**src/rtl/mem_port_arbiter.sv**
```systemverilog
// Round-robin arbiter sharing one data-memory port between four requesters.
// Grants are locked until the owner's last beat, abandonment, or a watchdog release.
module mem_port_arbiter #(
    parameter int NREQ     = 4,
    parameter int MAX_HOLD = 16,
    parameter int CNT_W    = 5
) (
    input  logic            clk,
    input  logic            reset,
    input  logic [NREQ-1:0] req,
    input  logic [NREQ-1:0] last,
    input  logic            mem_ready,
    output logic [NREQ-1:0] grant,
    output logic [1:0]      mux_sel,
    output logic            mem_valid,
    output logic            busy,
    output logic            timeout_err
);

    typedef enum logic {IDLE, GRANT} state_t;

    state_t            state_q, state_d;
    logic [NREQ-1:0]   grant_q, grant_d;
    logic [1:0]        mux_sel_q, mux_sel_d;
    logic              busy_q, busy_d;
    logic              timeout_err_q, timeout_err_d;
    logic [1:0]        rr_ptr_q, rr_ptr_d;
    logic [CNT_W-1:0]  hold_cnt_q, hold_cnt_d;

    logic [NREQ-1:0]   arb_req;
    logic [1:0]        arb_start;
    logic [1:0]        arb_idx;
    logic [1:0]        cand;
    logic              arb_found;
    logic              beat;
    logic              watchdog;
    logic              release_now;

    always_ff @(posedge clk or posedge reset) begin
        if (reset) begin
            state_q       <= IDLE;
            grant_q       <= '0;
            mux_sel_q     <= 2'd0;
            busy_q        <= 1'b0;
            timeout_err_q <= 1'b0;
            rr_ptr_q      <= 2'd0;
            hold_cnt_q    <= '0;
        end else begin
            state_q       <= state_d;
            grant_q       <= grant_d;
            mux_sel_q     <= mux_sel_d;
            busy_q        <= busy_d;
            timeout_err_q <= timeout_err_d;
            rr_ptr_q      <= rr_ptr_d;
            hold_cnt_q    <= hold_cnt_d;
        end
    end

    always_comb begin
        state_d       = state_q;
        grant_d       = grant_q;
        mux_sel_d     = mux_sel_q;
        busy_d        = busy_q;
        rr_ptr_d      = rr_ptr_q;
        hold_cnt_d    = hold_cnt_q;
        timeout_err_d = 1'b0;
        beat          = 1'b0;
        watchdog      = 1'b0;
        release_now   = 1'b0;
        arb_req       = req;
        arb_start     = rr_ptr_q;
        cand          = 2'd0;

        // On release the search starts after the owner and excludes it
        if (state_q == GRANT) begin
            beat        = mem_valid && mem_ready;
            watchdog    = req[mux_sel_q] && !beat && (hold_cnt_q == CNT_W'(MAX_HOLD - 1));
            release_now = (beat && last[mux_sel_q]) || !req[mux_sel_q] || watchdog;
            arb_req     = req & ~grant_q;
            arb_start   = mux_sel_q + 2'd1;
        end

        arb_found = 1'b0;
        arb_idx   = arb_start;
        for (int i = 3; i >= 0; i--) begin
            cand = arb_start + 2'(i);
            if (arb_req[cand]) begin
                arb_found = 1'b1;
                arb_idx   = cand;
            end
        end

        case (state_q)
            IDLE: begin
                hold_cnt_d = '0;
                if (arb_found) begin
                    state_d   = GRANT;
                    grant_d   = NREQ'(1) << arb_idx;
                    mux_sel_d = arb_idx;
                    busy_d    = 1'b1;
                end
            end
            GRANT: begin
                if (release_now) begin
                    rr_ptr_d      = mux_sel_q + 2'd1;
                    hold_cnt_d    = '0;
                    timeout_err_d = watchdog;
                    if (arb_found) begin
                        grant_d   = NREQ'(1) << arb_idx;
                        mux_sel_d = arb_idx;
                    end else begin
                        state_d = IDLE;
                        grant_d = '0;
                        busy_d  = 1'b0;
                    end
                end else if (beat) begin
                    hold_cnt_d = '0;
                end else if (hold_cnt_q != {CNT_W{1'b1}}) begin
                    hold_cnt_d = hold_cnt_q + CNT_W'(1);
                end
            end
            default: begin
                state_d = IDLE;
            end
        endcase
    end

    always_comb begin
        mem_valid = (state_q == GRANT) && req[mux_sel_q];
    end

    assign grant       = grant_q;
    assign mux_sel     = mux_sel_q;
    assign busy        = busy_q;
    assign timeout_err = timeout_err_q;

endmodule
```
**config.mk**
```make
export PLATFORM = asap7
export DESIGN_NAME = mem_port_arbiter
export DESIGN_NICKNAME = d
export VERILOG_FILES = /design/src/rtl/mem_port_arbiter.sv
export SDC_FILE = /design/constraint.sdc
export NUM_CORES = 1
export LEC_CHECK = 0
export BUFFER_PORTS_ARGS = -buffer_cell BUFx2_ASAP7_75t_R
export CAP_MARGIN = 15
export CORE_UTILIZATION = 61
export CORNER = TC
export CTS_CLUSTER_DIAMETER = 8
export DETAILED_ROUTE_END_ITERATION = 10
export GPL_TIMING_DRIVEN = 0
export PLACE_DENSITY = 0.95
export SYNTH_ARGS = -nofsm -noshare
export SYNTH_HDL_FRONTEND = slang
export SYNTH_SLANG_ARGS = --single-unit
```
**constraint.sdc**
```tcl
# times in ps, capacitances in fF
create_clock -name clk -period 795 [get_ports clk]
set_input_delay 119.25 -clock clk [delete_from_list [all_inputs] [get_ports clk]]
set_output_delay 119.25 -clock clk [all_outputs]
set_load 2 [all_outputs]
```
# ---- After elaboration in Yosys (flattened, before gate mapping)
# Cells that the tools add are included.
dict set report totals {
  register_bits 16
  out_inout_bits 9
  word_cells 83
}
dict set report classes {
  addsub 5
  n_lt_le_gt_ge 5
  n_eq_ne 6
  shifts 1
  muxes 44
  bitwise 3
  reduce_logical 12
}
# cell n
set ops {}
lappend ops {{2-to-1 mux 1 bit} 19}
lappend ops {{2-to-1 mux 4 bit} 4}
lappend ops {{< comparator 2 x 3 -> 1 bit, second input constant} 5}
lappend ops {{2-to-1 mux 5 bit} 3}
lappend ops {{2-to-1 mux 2 bit} 7}
lappend ops {{binary-select mux 1 bit (select 2 bit)} 6}
lappend ops {{case mux 5 bit (2 select lines)} 1}
lappend ops {{case mux 4 bit (2 select lines)} 1}
lappend ops {{adder 5 x 1 -> 5 bit, second input constant} 1}
lappend ops {{== test 5 x 4 -> 1 bit, second input constant} 1}
lappend ops {{logical AND 1 bit} 5}
lappend ops {{inequality test 5 bit, second input constant} 1}
lappend ops {{adder 2 x 1 -> 2 bit, second input constant} 2}
lappend ops {{adder 2 bit, second input constant} 2}
lappend ops {{AND 4 bit} 1}
lappend ops {{inequality test 2 bit, second input constant} 2}
lappend ops {{inequality test 4 x 1 -> 1 bit, second input constant} 1}
lappend ops {{NOT 4 bit} 1}
lappend ops {{case mux 1 bit (2 select lines)} 2}
lappend ops {{case mux 2 bit (2 select lines)} 1}
lappend ops {{AND reduction 2 bit} 2}
lappend ops {{<< shifter 1 x 2 -> 4 bit, first input constant} 1}
lappend ops {{AND reduction 3 bit} 1}
lappend ops {{logical NOT 1 bit} 2}
lappend ops {{3 further kinds} 4}

# ---- Longest topological paths before layout
# Gate-level depths: netlist of run 1.
dict set report depth {
  word_depth 13
  ltp_mapped 7
}

# ---- Least setup slack after synthesis of run 1
# No wires, ideal clock.
dict set report synth_path {
  kind {input port to output port}
  startpoint {input port req[0]}
  endpoint {output port mem_valid}
  t_arrival_ps 221.1
  required_time_ps 675.8
  path_slack_ps 454.7
  cell_stages 4
  n_path_buf 0
  cell_sequence {NAND2x1 > OA211x2 > OR3x1 > INVx1}
}
dict set report synth_via {
  elab_chain_cells 3
}
# item line
set synth_rtl {}
lappend synth_rtl {{start, declared} 10} ;# input logic [NREQ-1:0] req,
lappend synth_rtl {{binary-select mux 1 bit (select 2 bit)} 129} ;# mem_valid = (state_q == GRANT) && req[mux_sel_q];
lappend synth_rtl {{2-to-1 mux 1 bit (implied by the code)} 129}
lappend synth_rtl {{logical AND 1 bit} 129}
lappend synth_rtl {{end, declared} 15} ;# output logic mem_valid,
# No other way between the ends. The select of a mux whose other input is x is not followed.

# ---- Worst setup path in the final report of run 1
dict set report layout_path {
  startpoint {register mux_sel_q[0], in the netlist mux_sel[0]}
  endpoint {output port mem_valid}
}
dict set report layout_via {
  elab_chain_cells 3
}
# item line
set layout_rtl {}
lappend layout_rtl {{start, declared} 24} ;# logic [1:0] mux_sel_q, mux_sel_d;
lappend layout_rtl {{start signal, assigned} 51} ;# mux_sel_q <= mux_sel_d;
lappend layout_rtl {{binary-select mux 1 bit (select 2 bit)} 129}
lappend layout_rtl {{2-to-1 mux 1 bit (implied by the code)} 129}
lappend layout_rtl {{logical AND 1 bit} 129}
# No other way between the ends. The select of a mux whose other input is x is not followed.

==> results of run 1 <==
[cell type report]
type / count / area (sq um)
Multi-Input combinational cell: 92 / 10.0
Sequential cell: 16 / 6.07
Inverter: 22 / 0.962
Buffer: 3 / 0.350
Tap cell: 38 / 1.11
Tie cell: 16 / 0.700
Fill cell: 139 / 6.34
Timing Repair Buffer: 19 / 1.39
Clock buffer: 3 / 0.219
[cells by family after synthesis]
group | synth area share
xor+xnor | 0.00920
simple gates | 0.257
buf+inv | 0.0753
compound gates | 0.309
other cells | 0.00251
flops | 0.348
[state kept, by name, indices dropped and copies added (netlist names)]
signal	flops
timeout_err	1
state_q	1
rr_ptr_q	2
hold_cnt_q	5
mux_sel	2
busy	1
grant	4
[power by group]
part / switching [uW] / internal [uW] / total, uW
clock: 6.87 / 3.93 / 10.8
sequential: 9.60 / 34.3 / 43.9
combinational: 71.7 / 69.7 / 141
[synth_stat cells, types with 4 or more instances]
cell         number  area (sq um)
OAI21x1           6         0.700
AND3x1            9         0.787
DFFASRHQNx1      16          6.07
NAND2x1          11         0.962
AO21x1            5         0.437
OA222x2           5         0.875
AND2x2            4         0.350
OR3x1             7         0.612
OA21x2           12          1.22
INVx1            22         0.962
OA211x2           4         0.467
NOR2x1           10         0.875
[metrics by stage]
step | utilization | std cells | total power, uW
after floorplan | - | 149 | 165
after global placement | 0.758 | 206 | 182
after detailed placement | 0.758 | 206 | 185
after CTS | 0.766 | 209 | 195
after global routing | 0.766 | 209 | 203
final | 0.766 | 209 | 196
[cells in the final DEF, fill, tap and decap left out, drive strengths merged]
cell	n
AND2	4
AND3	9
AND4	1
AO21	6
AO31	2
AOI21	2
AOI22	2
BUF	25
DFFASRHQN	16
INV	22
NAND2	11
NOR2	11
OA21	12
OA211	4
OA22	1
OA222	5
OA31	2
OAI21	6
OR2	2
OR3	7
OR4	4
TIEHI	16
XOR2	1
[worst min path at each step]
stage | startpoint | to | cells after the start
floorplan | rr_ptr_q[0]$_DFFE_PP0P_ | rr_ptr_q[0]$_DFFE_PP0P_ | 2
global placement | rr_ptr_q[1]$_DFFE_PP0P_ | rr_ptr_q[1]$_DFFE_PP0P_ | 2
detailed placement | rr_ptr_q[0]$_DFFE_PP0P_ | rr_ptr_q[0]$_DFFE_PP0P_ | 2
CTS | rr_ptr_q[0]$_DFFE_PP0P_ | rr_ptr_q[0]$_DFFE_PP0P_ | 2
global route | rr_ptr_q[1]$_DFFE_PP0P_ | rr_ptr_q[1]$_DFFE_PP0P_ | 2
finish | rr_ptr_q[0]$_DFFE_PP0P_ | rr_ptr_q[0]$_DFFE_PP0P_ | 2
[per-layer routing]
layer | GRT usage | wire [um]
M5 | 0.0329 | 19
M7 | 0 | 0
M4 | 0.0137 | 32
M6 | 0 | 0
M2 | 0.175 | 109
M3 | 0.171 | 175
[worst max-delay path, stage by stage, from the launching register on]
cell and delay [ps]:
DFFASRHQNx1 85, INVx1 23, OA211x2 48, OR3x1 41, INVx1 13, BUFx2 22
==> results.md, run 1 <==
- The flow ran to the end, and the final reports show no timing, DRC or antenna violations.
- The repair_antennas step left the layout with diodes totalling 0.
- Buffers placed on the I/O ports in this run total 19.
- For this design the top-level I/O count stands at 20.
- The final cycle utilization of the critical path is 0.496.
- The combined global-route utilization of all metal layers is 0.0806.
- Counting I/O delays and the setup requirement, the final critical path takes 394 ps.
- The critical path capture point type is an output pin.
- The worst-case IR drop observed on VDD is 4140 uV.
- Of all nets on the critical path, the largest fanout is 7.
- Once detail routing completed, the nets flagged for antenna violations numbered 0.
- Entering global routing, the biggest net connects 17 pins.
- The die outline area is 54.0 sq um.
- The worst path meets setup with 401 ps of slack.
- For this design, the CTS-stage hold fixing added 0 buffers.
- For this design the static power due to leakage is 0.0133 uW.
- The height of the die is 7.35 um.
- For this run, the number of Yosys warnings is 1.
- After clock tree synthesis, the clock-pin slew on the worst setup and hold paths is 27 ps.
- The number of buffers created by CTS is 3.
- The flip-flop and latch count after synthesis is 16.
- The most critical setup path has its endpoint at mem_valid.
- For this run, the top clock speed supported by timing is 2540 MHz.
- The element type at the critical path start is a register.
- The class of the most critical hold timing path is reg -> reg.
- Synthesis instantiated 29 different standard cells from the library.
- The fraction of final layout cells sized beyond drive strength 1 is 0.363.
- In this run the horizontal extent of the chip is 7.35 um.
- The number of post-CTS setup repair buffers is 0.
- The clock network latency to the later pin of the worst-skew pair is 43 ps.
- Timing analysis after detailed placement gives a worst setup slack of 409 ps.
- For this block, the routed nets add up to 337 um of wire.
- Setup slack on the worst reg-to-reg path comes out at 474 ps.
- The number of max-slew violations in the final report is 0.
- The count of nets after finishing is 184.
- For this run, asynchronously set or reset flops after synthesis account for 1.00.
- The routed wire length per instance is 1.61 um.
- The setup-violating endpoint count in the final report is 0.
- The headroom to the max-slew limit is 0.577.
- The detail-routed via count per cell is 6.71.
- In this run the critical register-to-register path is launched from hold_cnt_q[0]$_DFFE_PP0P_.
- The clock skew after layout is 3.54 ps.
- Data on the critical path is required at its endpoint by 676 ps.
- The average footprint of a synthesized cell is 0.130 sq um.
- The cell area power density is 9430 nW/um^2.
- The number of global-route vias before repair was 1296.
- The leftover overflow at the end of global routing is 0.
- The standard cell core area is 27.1 sq um.
- Row generation in the floorplan step produced 19 rows.
- The most critical setup path has its startpoint at mux_sel[0]$_DFFE_PP0P_.
- The worst reg2reg path depth is 6.
- The number of standard cells after synthesis is 134.
- The tool flagged a number of max-cap violations equal to 0.
- The worst hold slack is 71.8 ps.
- The estimated wirelength of the detail-placed design is 267 um.
- The endpoint identified for the worst register-to-register timing path is grant[1]$_DFFE_PP0P_.
- The post-layout instance area is 20.8 sq um.
- The post-route DRC violation count is 0.
- Setup repair after global routing left no endpoint under its margin.
- For the pin with the worst max-slew slack, the measured transition is 135 ps.
- The TritonCTS clock tree is done.
- The maximum level of the CTS H-tree is 1.
- The total count of hold-check failures in the final report is 0.
- In the synthesized netlist the dominant register cell turns out to be DFFASRHQNx1.
- The total via count in the routed design is 1403.
- The routability congestion estimate from global placement is 0.507.
- For this block, the initial DRC count from the detailed router was 21.
- The first detailed-routing pass ran for 4 iterations.
- Post-CTS repair changed the size of 0 cells.
- No sink is reached through more buffers than the 2 on the longest clock path.
- After routing, the total negative slack on setup checks comes to 0 ps.
- The area of the mapped netlist is 17.4 sq um.
- For this run, the register share of the synthesized area comes to 0.348.
- After detailed placement, the total cell area comes to 20.6 sq um.
- The area growth from synthesis to layout is 19.3%.
- The setup path with the least slack is of type reg -> out.
- The tree is rooted in a BUFx2.
- The number of clock sinks seen by CTS is 16.
- The first-pass GRT wire length is 551 um.
- The initial core utilization is 0.642.
- At the worst endpoint, the arrival time is 275 ps.
Power figures use the tool's default switching activity.
==> run 2, diff against run 1 <==
--- a/config.mk
+++ b/config.mk
@@ -7,12 +7,12 @@
 export LEC_CHECK = 0
 export BUFFER_PORTS_ARGS = -buffer_cell BUFx2_ASAP7_75t_R
 export CAP_MARGIN = 15
-export CORE_UTILIZATION = 61
+export CORE_UTILIZATION = 51
 export CORNER = TC
 export CTS_CLUSTER_DIAMETER = 8
 export DETAILED_ROUTE_END_ITERATION = 10
 export GPL_TIMING_DRIVEN = 0
-export PLACE_DENSITY = 0.95
+export PLACE_DENSITY = 0.88
 export SYNTH_ARGS = -nofsm -noshare
 export SYNTH_HDL_FRONTEND = slang
 export SYNTH_SLANG_ARGS = --single-unit
==> constraint.sdc (replaced) <==
# times in ps, capacitances in fF
create_clock -name clk -period 322 [get_ports clk]
set_input_delay 48.3 -clock clk [delete_from_list [all_inputs] [get_ports clk]]
set_output_delay 48.3 -clock clk [all_outputs]
set_load 2 [all_outputs]
==> run 2 against run 1 <==
Effect of this change:
- clock power grew to 3.6 times the previous value
- combinational power rose to 2.7 times the previous value
- cell area increased by 4.4%
- sequential power rose by 130%
- wire length increased by 11%
- sequential cell count is the same
- via count increased by 3.2%
- register-to-register slack got worse by 460 ps
==> results.md, run 2 (synthesized netlist as in run 1, its figures left out) <==
- The maximum number of pins on one net before global-route repair was 17 (unchanged).
- The library cell contributing the largest single delay on the critical path is DFFASRHQNx1 (unchanged).
- The number of buffers created by CTS is 3 (unchanged).
- The critical path class is reg -> reg (was reg -> out).
- The final cycle utilization of the critical path is 0.973.
- The register with the most flip-flops is hold_cnt_q (unchanged).
- Result of the run: complete, no violations (unchanged).
- The routability congestion estimate from global placement is 0.526 (was 0.507).
- The number of diodes is 0 (unchanged).
- RSZ-0062 raised after global routing: false (unchanged).
- The number of fillers in the final layout is 164 (was 139).
- The detail-routed via count per cell is 6.55 (was 6.71).
- The number of nets with antenna violations after detailed routing is 0 (unchanged).
- The fraction of final layout cells sized beyond drive strength 1 is 0.397 (was 0.363).
- The estimated wirelength of the detail-placed design is 281 um (was 267 um).
- The total instance count after detailed placement is 210 (was 206).
- The transition time at the pin with the least slew margin is 145 ps (was 135 ps).
- The critical path capture point type is a register (was output pin).
- Most frequent cells in the layout: INVx1, BUFx2, DFFASRHQNx1, TIEHIx1, OA21x2 (unchanged).
- The post-layout instance area came to 21.7 sq um (was 20.8 sq um).
- The maximum VDD drop was 15900 uV (was 4140 uV).
- The maximum buffer depth of the clock tree was 2 (unchanged).
- The number of global-route vias before repair is 1303 (was 1296).
- The CTS root buffer is BUFx2 (unchanged).
- The setup total negative slack is 0 ps (unchanged).
- The combined global-route utilization of all metal layers is 0.0786 (was 0.0806).
- The required time at the endpoint of the critical path is 364 ps (was 676 ps).
- The headroom to the max-slew limit is 0.548 (was 0.577).
- The class of the most critical hold timing path was in -> reg (was reg -> reg).
- The post-route DRC violation count is 0 (unchanged).
- The flip-flop count of the largest register, all copies and words added is 5 (unchanged).
- The number of buffer cells added on primary ports is 19 (unchanged).
- The overall routed net length is 375 um (was 337 um).
- The area added between synthesis and finish is 24.6% (was 19.3%).
- The standard cell core area was 32.8 sq um (was 27.1 sq um).
- The maximum fanout along the worst path is 7 (unchanged).
- The first-pass GRT wire length is 607 um (was 551 um).
- The worst path setup slack after routing came to 8.75 ps (was 401 ps).
- The placed cell area is 20.7 sq um (was 20.6 sq um).
- The placement-stage worst setup slack is 3.25 ps (was 409 ps).
- The height of the die was 7.85 um (was 7.35 um).
- The number of clock sinks seen by CTS is 16 (unchanged).
- Chain of cells forming the critical path: OR3x1 > OR4x1 > OA31x2 > AO21x2 > OA21x2 > OA222x2 (was INVx1 > OA211x2 > OR3x1 > INVx1 > BUFx2).
- The routed wire length per instance is 1.70 um (was 1.61 um).
- The worst path arrival time was 355 ps (was 275 ps).
- The initial core utilization came to 0.532 (was 0.642).
- The maximum level of the CTS H-tree is 1 (unchanged).
- The number of iterations in the first detailed-routing pass came to 3 (was 4).
- The I/O pin total is 20 (unchanged).
- The setup-violating endpoint count in the final report was 0 (unchanged).
- The post-route core utilization is 0.663 (was 0.766).
- The clock transition time at the flip-flop clock pins of the worst setup and hold paths is 32 ps (was 27 ps).
- The total via count in the routed design is 1448 (was 1403).
- The TritonCTS clock tree is done (unchanged).
- For this run, the top clock speed supported by timing is 3190 MHz.
- The non-filler instance count after layout came to 221 (was 209).
- The DRC marker count from the first detailed-route iteration is 38 (was 21).
- The clock skew after layout is 5.21 ps (was 3.54 ps).
- The clock network latency to the later pin of the worst-skew pair is 45 ps (was 43 ps).
- The number of max-capacitance violations reported is 0 (unchanged).
- The element type at the critical path start is a register (unchanged).
- The cell area power density is 23800 nW/um^2 (was 9430 nW/um^2).
- The total count of hold-check failures in the final report is 0 (unchanged).
- The longest individual stage delay on the worst path is 77 ps (was 85 ps).
- The count of hold-fix buffers inserted at cts is 0 (unchanged).
- The number of max-slew violations in the final report is 0 (unchanged).
- The number of core rows is 21 (was 19).
- The leakage power summed over all cells came to 0.0146 uW (was 0.0133 uW).
- The count of nets after finishing was 191 (was 184).
- The clock period minus final worst setup slack is 313 ps.
- The width of the chip is 7.85 um (was 7.35 um).
- The die outline area is 61.6 sq um (was 54.0 sq um).
- The leftover overflow at the end of global routing was 0 (unchanged).
[run 2: timing repair]
| action | 4_1_cts | 5_1_grt |
|---|---|---|
| pin swaps | 0 | 0 |
| endpoints found under the setup margin | 1 | 5 |
| setup buffers | 1 | 6 |
| resized for setup | 0 | 1 |
[run 2: worst max-delay path, delay by kind of cell, from the launching register on]
kind / cells / cell delay [ps]
AO/OA/AOI/OAI: 4 / 144
AND/OR/NAND/NOR: 2 / 90
flip-flops: 1 / 77
[run 2: area by class of cell]
| class | instances | area [sq um] | share of cell area |
|---|---|---|---|
| clock buffers | 4 | 0.394 | 0.0181 |
| multi-input cells | 92 | 10.0 | 0.462 |
| plain buffers | 3 | 0.350 | 0.0161 |
| inverters | 22 | 0.962 | 0.0443 |
| well taps | 42 | 1.22 | 0.0564 |
| flip-flops and latches | 16 | 6.07 | 0.279 |
| tie cells | 16 | 0.700 | 0.0322 |
| repair buffers | 26 | 2.00 | 0.0919 |
[run 2: where the power goes]
group	internal [uW]	switching (uW)
Clock	20.0	19.3
Combinational	185	191
Sequential	84.6	17.7
Total	289	228
[run 2: per-layer routing]
layer	global-route usage	up-vias	routed length [um]	share of wire
M7	0	-	0	0
M6	0	0	0	0
M5	0.0187	0	8	0.021
M4	0.0160	11	38	0.10
M3	0.170	115	195	0.52
M2	0.177	779	133	0.35
M1	-	543	-	-
[run 2: per-stage QoR]
stage          total power (uW)  hold slack, ps
2_1_floorplan               407            59.6
3_3_place_gp                449            71.2
3_5_place_dp                459            72.2
4_1_cts                     501            30.7
5_1_grt                     535            29.5
6_report                    518            30.6
[run 2: final timing paths]
check | endpoint | startpoint | slack (ps) | cells after the start
min | timeout_err$_DFF_PP0_ | mem_ready | 31 | 3
max in group asynchronous | state_q$_DFF_PP0_ | reset | 259 | 2
min in group asynchronous | grant[1]$_DFFE_PP0P_ | reset | 32 | 2
max reg2reg | grant[3]$_DFFE_PP0P_ | hold_cnt_q[2]$_DFFE_PP0P_ | 9 | 6
max | grant[3]$_DFFE_PP0P_ | hold_cnt_q[2]$_DFFE_PP0P_ | 9 | 6
min reg2reg | rr_ptr_q[0]$_DFFE_PP0P_ | rr_ptr_q[0]$_DFFE_PP0P_ | 71 | 2
==> run 3, diff against run 2 <==
--- a/config.mk
+++ b/config.mk
@@ -12,6 +12,7 @@
 export CTS_CLUSTER_DIAMETER = 8
 export DETAILED_ROUTE_END_ITERATION = 10
 export GPL_TIMING_DRIVEN = 0
+export MAX_ROUTING_LAYER = M5
 export PLACE_DENSITY = 0.88
 export SYNTH_ARGS = -nofsm -noshare
 export SYNTH_HDL_FRONTEND = slang
==> run 3 against run 2 <==
Effect of this change:
- sequential power is essentially flat
- sequential cell count did not move
- critical path depth stayed put
- critical path type unchanged
==> results.md, run 3 (synthesized netlist as in run 1, its figures left out) <==
- The maximum fanout along the worst path is 7 (unchanged).
- The routed wire length per instance is 1.70 um (unchanged).
- The headroom to the max-slew limit is 0.548 (about the same).
- The setup-violating endpoint count in the final report is 0 (unchanged).
- The longest individual stage delay on the worst path is 77 ps (about the same).
- The total count of hold-check failures in the final report is 0 (unchanged).
- The total length of routed M4 wires is 33 um (was 38 um).
- The count of nets after finishing is 191 (unchanged).
- The count of hold-fix buffers inserted at cts came to 0 (unchanged).
- The height of the die came to 7.85 um (unchanged).
- The required time at the endpoint of the critical path was 364 ps (about the same).
- The clock period minus final worst setup slack is 313 ps (about the same).
- The clock transition time at the flip-flop clock pins of the worst setup and hold paths came to 32 ps (about the same).
- The number of iterations in the first detailed-routing pass is 4 (was 3).
- The clock skew after layout was 5.39 ps (was 5.21 ps).
- The area added between synthesis and finish was 24.6% (unchanged).
- The library cell contributing the largest single delay on the critical path is DFFASRHQNx1 (unchanged).
- The standard cell core area came to 32.8 sq um (unchanged).
- The number of diodes is 0 (unchanged).
- The number of buffer cells added on primary ports was 19 (unchanged).
- The number of nets with antenna violations after detailed routing is 0 (unchanged).
- The post-route core utilization is 0.663 (unchanged).
- The critical path class is reg -> reg (unchanged).
- The number of clock sinks seen by CTS was 16 (unchanged).
- The number of core rows was 21 (unchanged).
- The leakage power summed over all cells is 0.0146 uW (unchanged).
- The leftover overflow at the end of global routing is 0 (unchanged).
- The post-layout instance area is 21.7 sq um (unchanged).
- The register with the most flip-flops is hold_cnt_q (unchanged).
- The maximum VDD drop is 15900 uV (about the same).
- The overall routed net length is 375 um (unchanged).
- The combined global-route utilization of all metal layers is 0.103 (was 0.0786).
- Most frequent cells in the layout: INVx1, BUFx2, DFFASRHQNx1, TIEHIx1, OA21x2 (unchanged).
- The routability congestion estimate from global placement is 0.590 (was 0.526).
- The setup total negative slack came to 0 ps (unchanged).
- The width of the chip is 7.85 um (unchanged).
- The first-pass GRT wire length is 607 um (unchanged).
- The total via count in the routed design came to 1440 (was 1448).
- The initial core utilization was 0.532 (unchanged).
- The maximum buffer depth of the clock tree came to 2 (unchanged).
- The transition time at the pin with the least slew margin is 145 ps (about the same).
- The flip-flop count of the largest register, all copies and words added is 5 (unchanged).
- The fraction of final layout cells sized beyond drive strength 1 is 0.397 (unchanged).
- The power consumption is 517 uW (was 518 uW).
- The number of max-slew violations in the final report came to 0 (unchanged).
- The CTS root buffer is BUFx2 (unchanged).
- The class of the most critical hold timing path was in -> reg (unchanged).
- The worst path arrival time is 355 ps (about the same).
- The DRC marker count from the first detailed-route iteration came to 58 (was 38).
- The element type at the critical path start is a register (unchanged).
- Result of the run: complete, no violations (unchanged).
- The TritonCTS clock tree is done (unchanged).
- The estimated wirelength of the detail-placed design came to 281 um (unchanged).
- The number of buffers created by CTS came to 3 (unchanged).
- The detail-routed via count per cell came to 6.52 (was 6.55).
- The cell area power density is 23800 nW/um^2 (about the same).
- The number of max-capacitance violations reported was 0 (unchanged).
- The final cycle utilization of the critical path is 0.971 (was 0.973).
- The number of global-route vias before repair is 1305 (was 1303).
- The clock network latency to the later pin of the worst-skew pair is 46 ps (was 45 ps).
- The maximum clock frequency is 3200 MHz (was 3190 MHz).
- The critical path capture point type is a register (unchanged).
- The routed length on M3 is 194 um (was 195 um).
- The placed cell area is 20.7 sq um (unchanged).
- The wire length the detailed router placed on M2 is 136 um (was 133 um).
- Chain of cells forming the critical path: OR3x1 > OR4x1 > OA31x2 > AO21x2 > OA21x2 > OA222x2 (unchanged).
- RSZ-0062 raised after global routing: false (unchanged).
- The maximum level of the CTS H-tree is 1 (unchanged).
- The post-route DRC violation count was 0 (unchanged).
- The die outline area is 61.6 sq um (unchanged).
- The maximum number of pins on one net before global-route repair is 17 (unchanged).
- The I/O pin total is 20 (unchanged).
## run 3: path summary, 6_finish.rpt
| check | startpoint | endpoint | slack, ps | depth (start not counted) |
|---|---|---|---|---|
| max reg2reg | hold_cnt_q[2]$_DFFE_PP0P_ | grant[3]$_DFFE_PP0P_ | 9 | 6 |
| max | hold_cnt_q[2]$_DFFE_PP0P_ | grant[3]$_DFFE_PP0P_ | 9 | 6 |
| min in group asynchronous | reset | grant[1]$_DFFE_PP0P_ | 31 | 2 |
| min reg2reg | rr_ptr_q[0]$_DFFE_PP0P_ | rr_ptr_q[0]$_DFFE_PP0P_ | 71 | 2 |
| min | mem_ready | timeout_err$_DFF_PP0_ | 30 | 3 |
| max in group asynchronous | reset | state_q$_DFF_PP0_ | 259 | 2 |
## run 3: cell type report
type                            count  area, sq um
Sequential cell                    16         6.07
Tie cell                           16        0.700
Multi-Input combinational cell     92         10.0
Fill cell                         164         11.0
Clock buffer                        4        0.394
Inverter                           22        0.962
Buffer                              3        0.350
Timing Repair Buffer               26         2.00
Tap cell                           42         1.22
## run 3: timing repair
item,4_1_cts,5_1_grt
endpoints found under the setup margin,1,5
setup buffers,1,6
gates resized for setup,0,1
## run 3: critical path, delay by kind of cell (launching register included)
kind / cells / cell delay [ps]
and+or+nand+nor: 2 / 90
AOI/OAI and AO/OA: 4 / 143
DFF: 1 / 77
## run 3: where the power goes
part	leakage [uW]	internal [uW]	switching [uW]
clock	0.000443	20.0	19.4
sequential	0.00265	84.6	17.6
combinational	0.0115	185	191
## run 3: layer usage
layer  up-vias  global-route usage  part of all wire
M1         543                   -                 -
M2         776               0.177              0.36
M3         104               0.170              0.52
M4          17              0.0153             0.088
M5           0              0.0195             0.029
M6           0                   -                 0
M7           -                   -                 0
## run 3: stage by stage
stage,instances,hold WS (ps),setup WS [ps]
5_1_grt,221,29.5,0.434
3_5_place_dp,210,72.2,3.21
4_1_cts,215,30.7,0.884
2_1_floorplan,149,59.6,23.5
3_3_place_gp,210,71.2,8.32
6_report,221,30.0,9.24
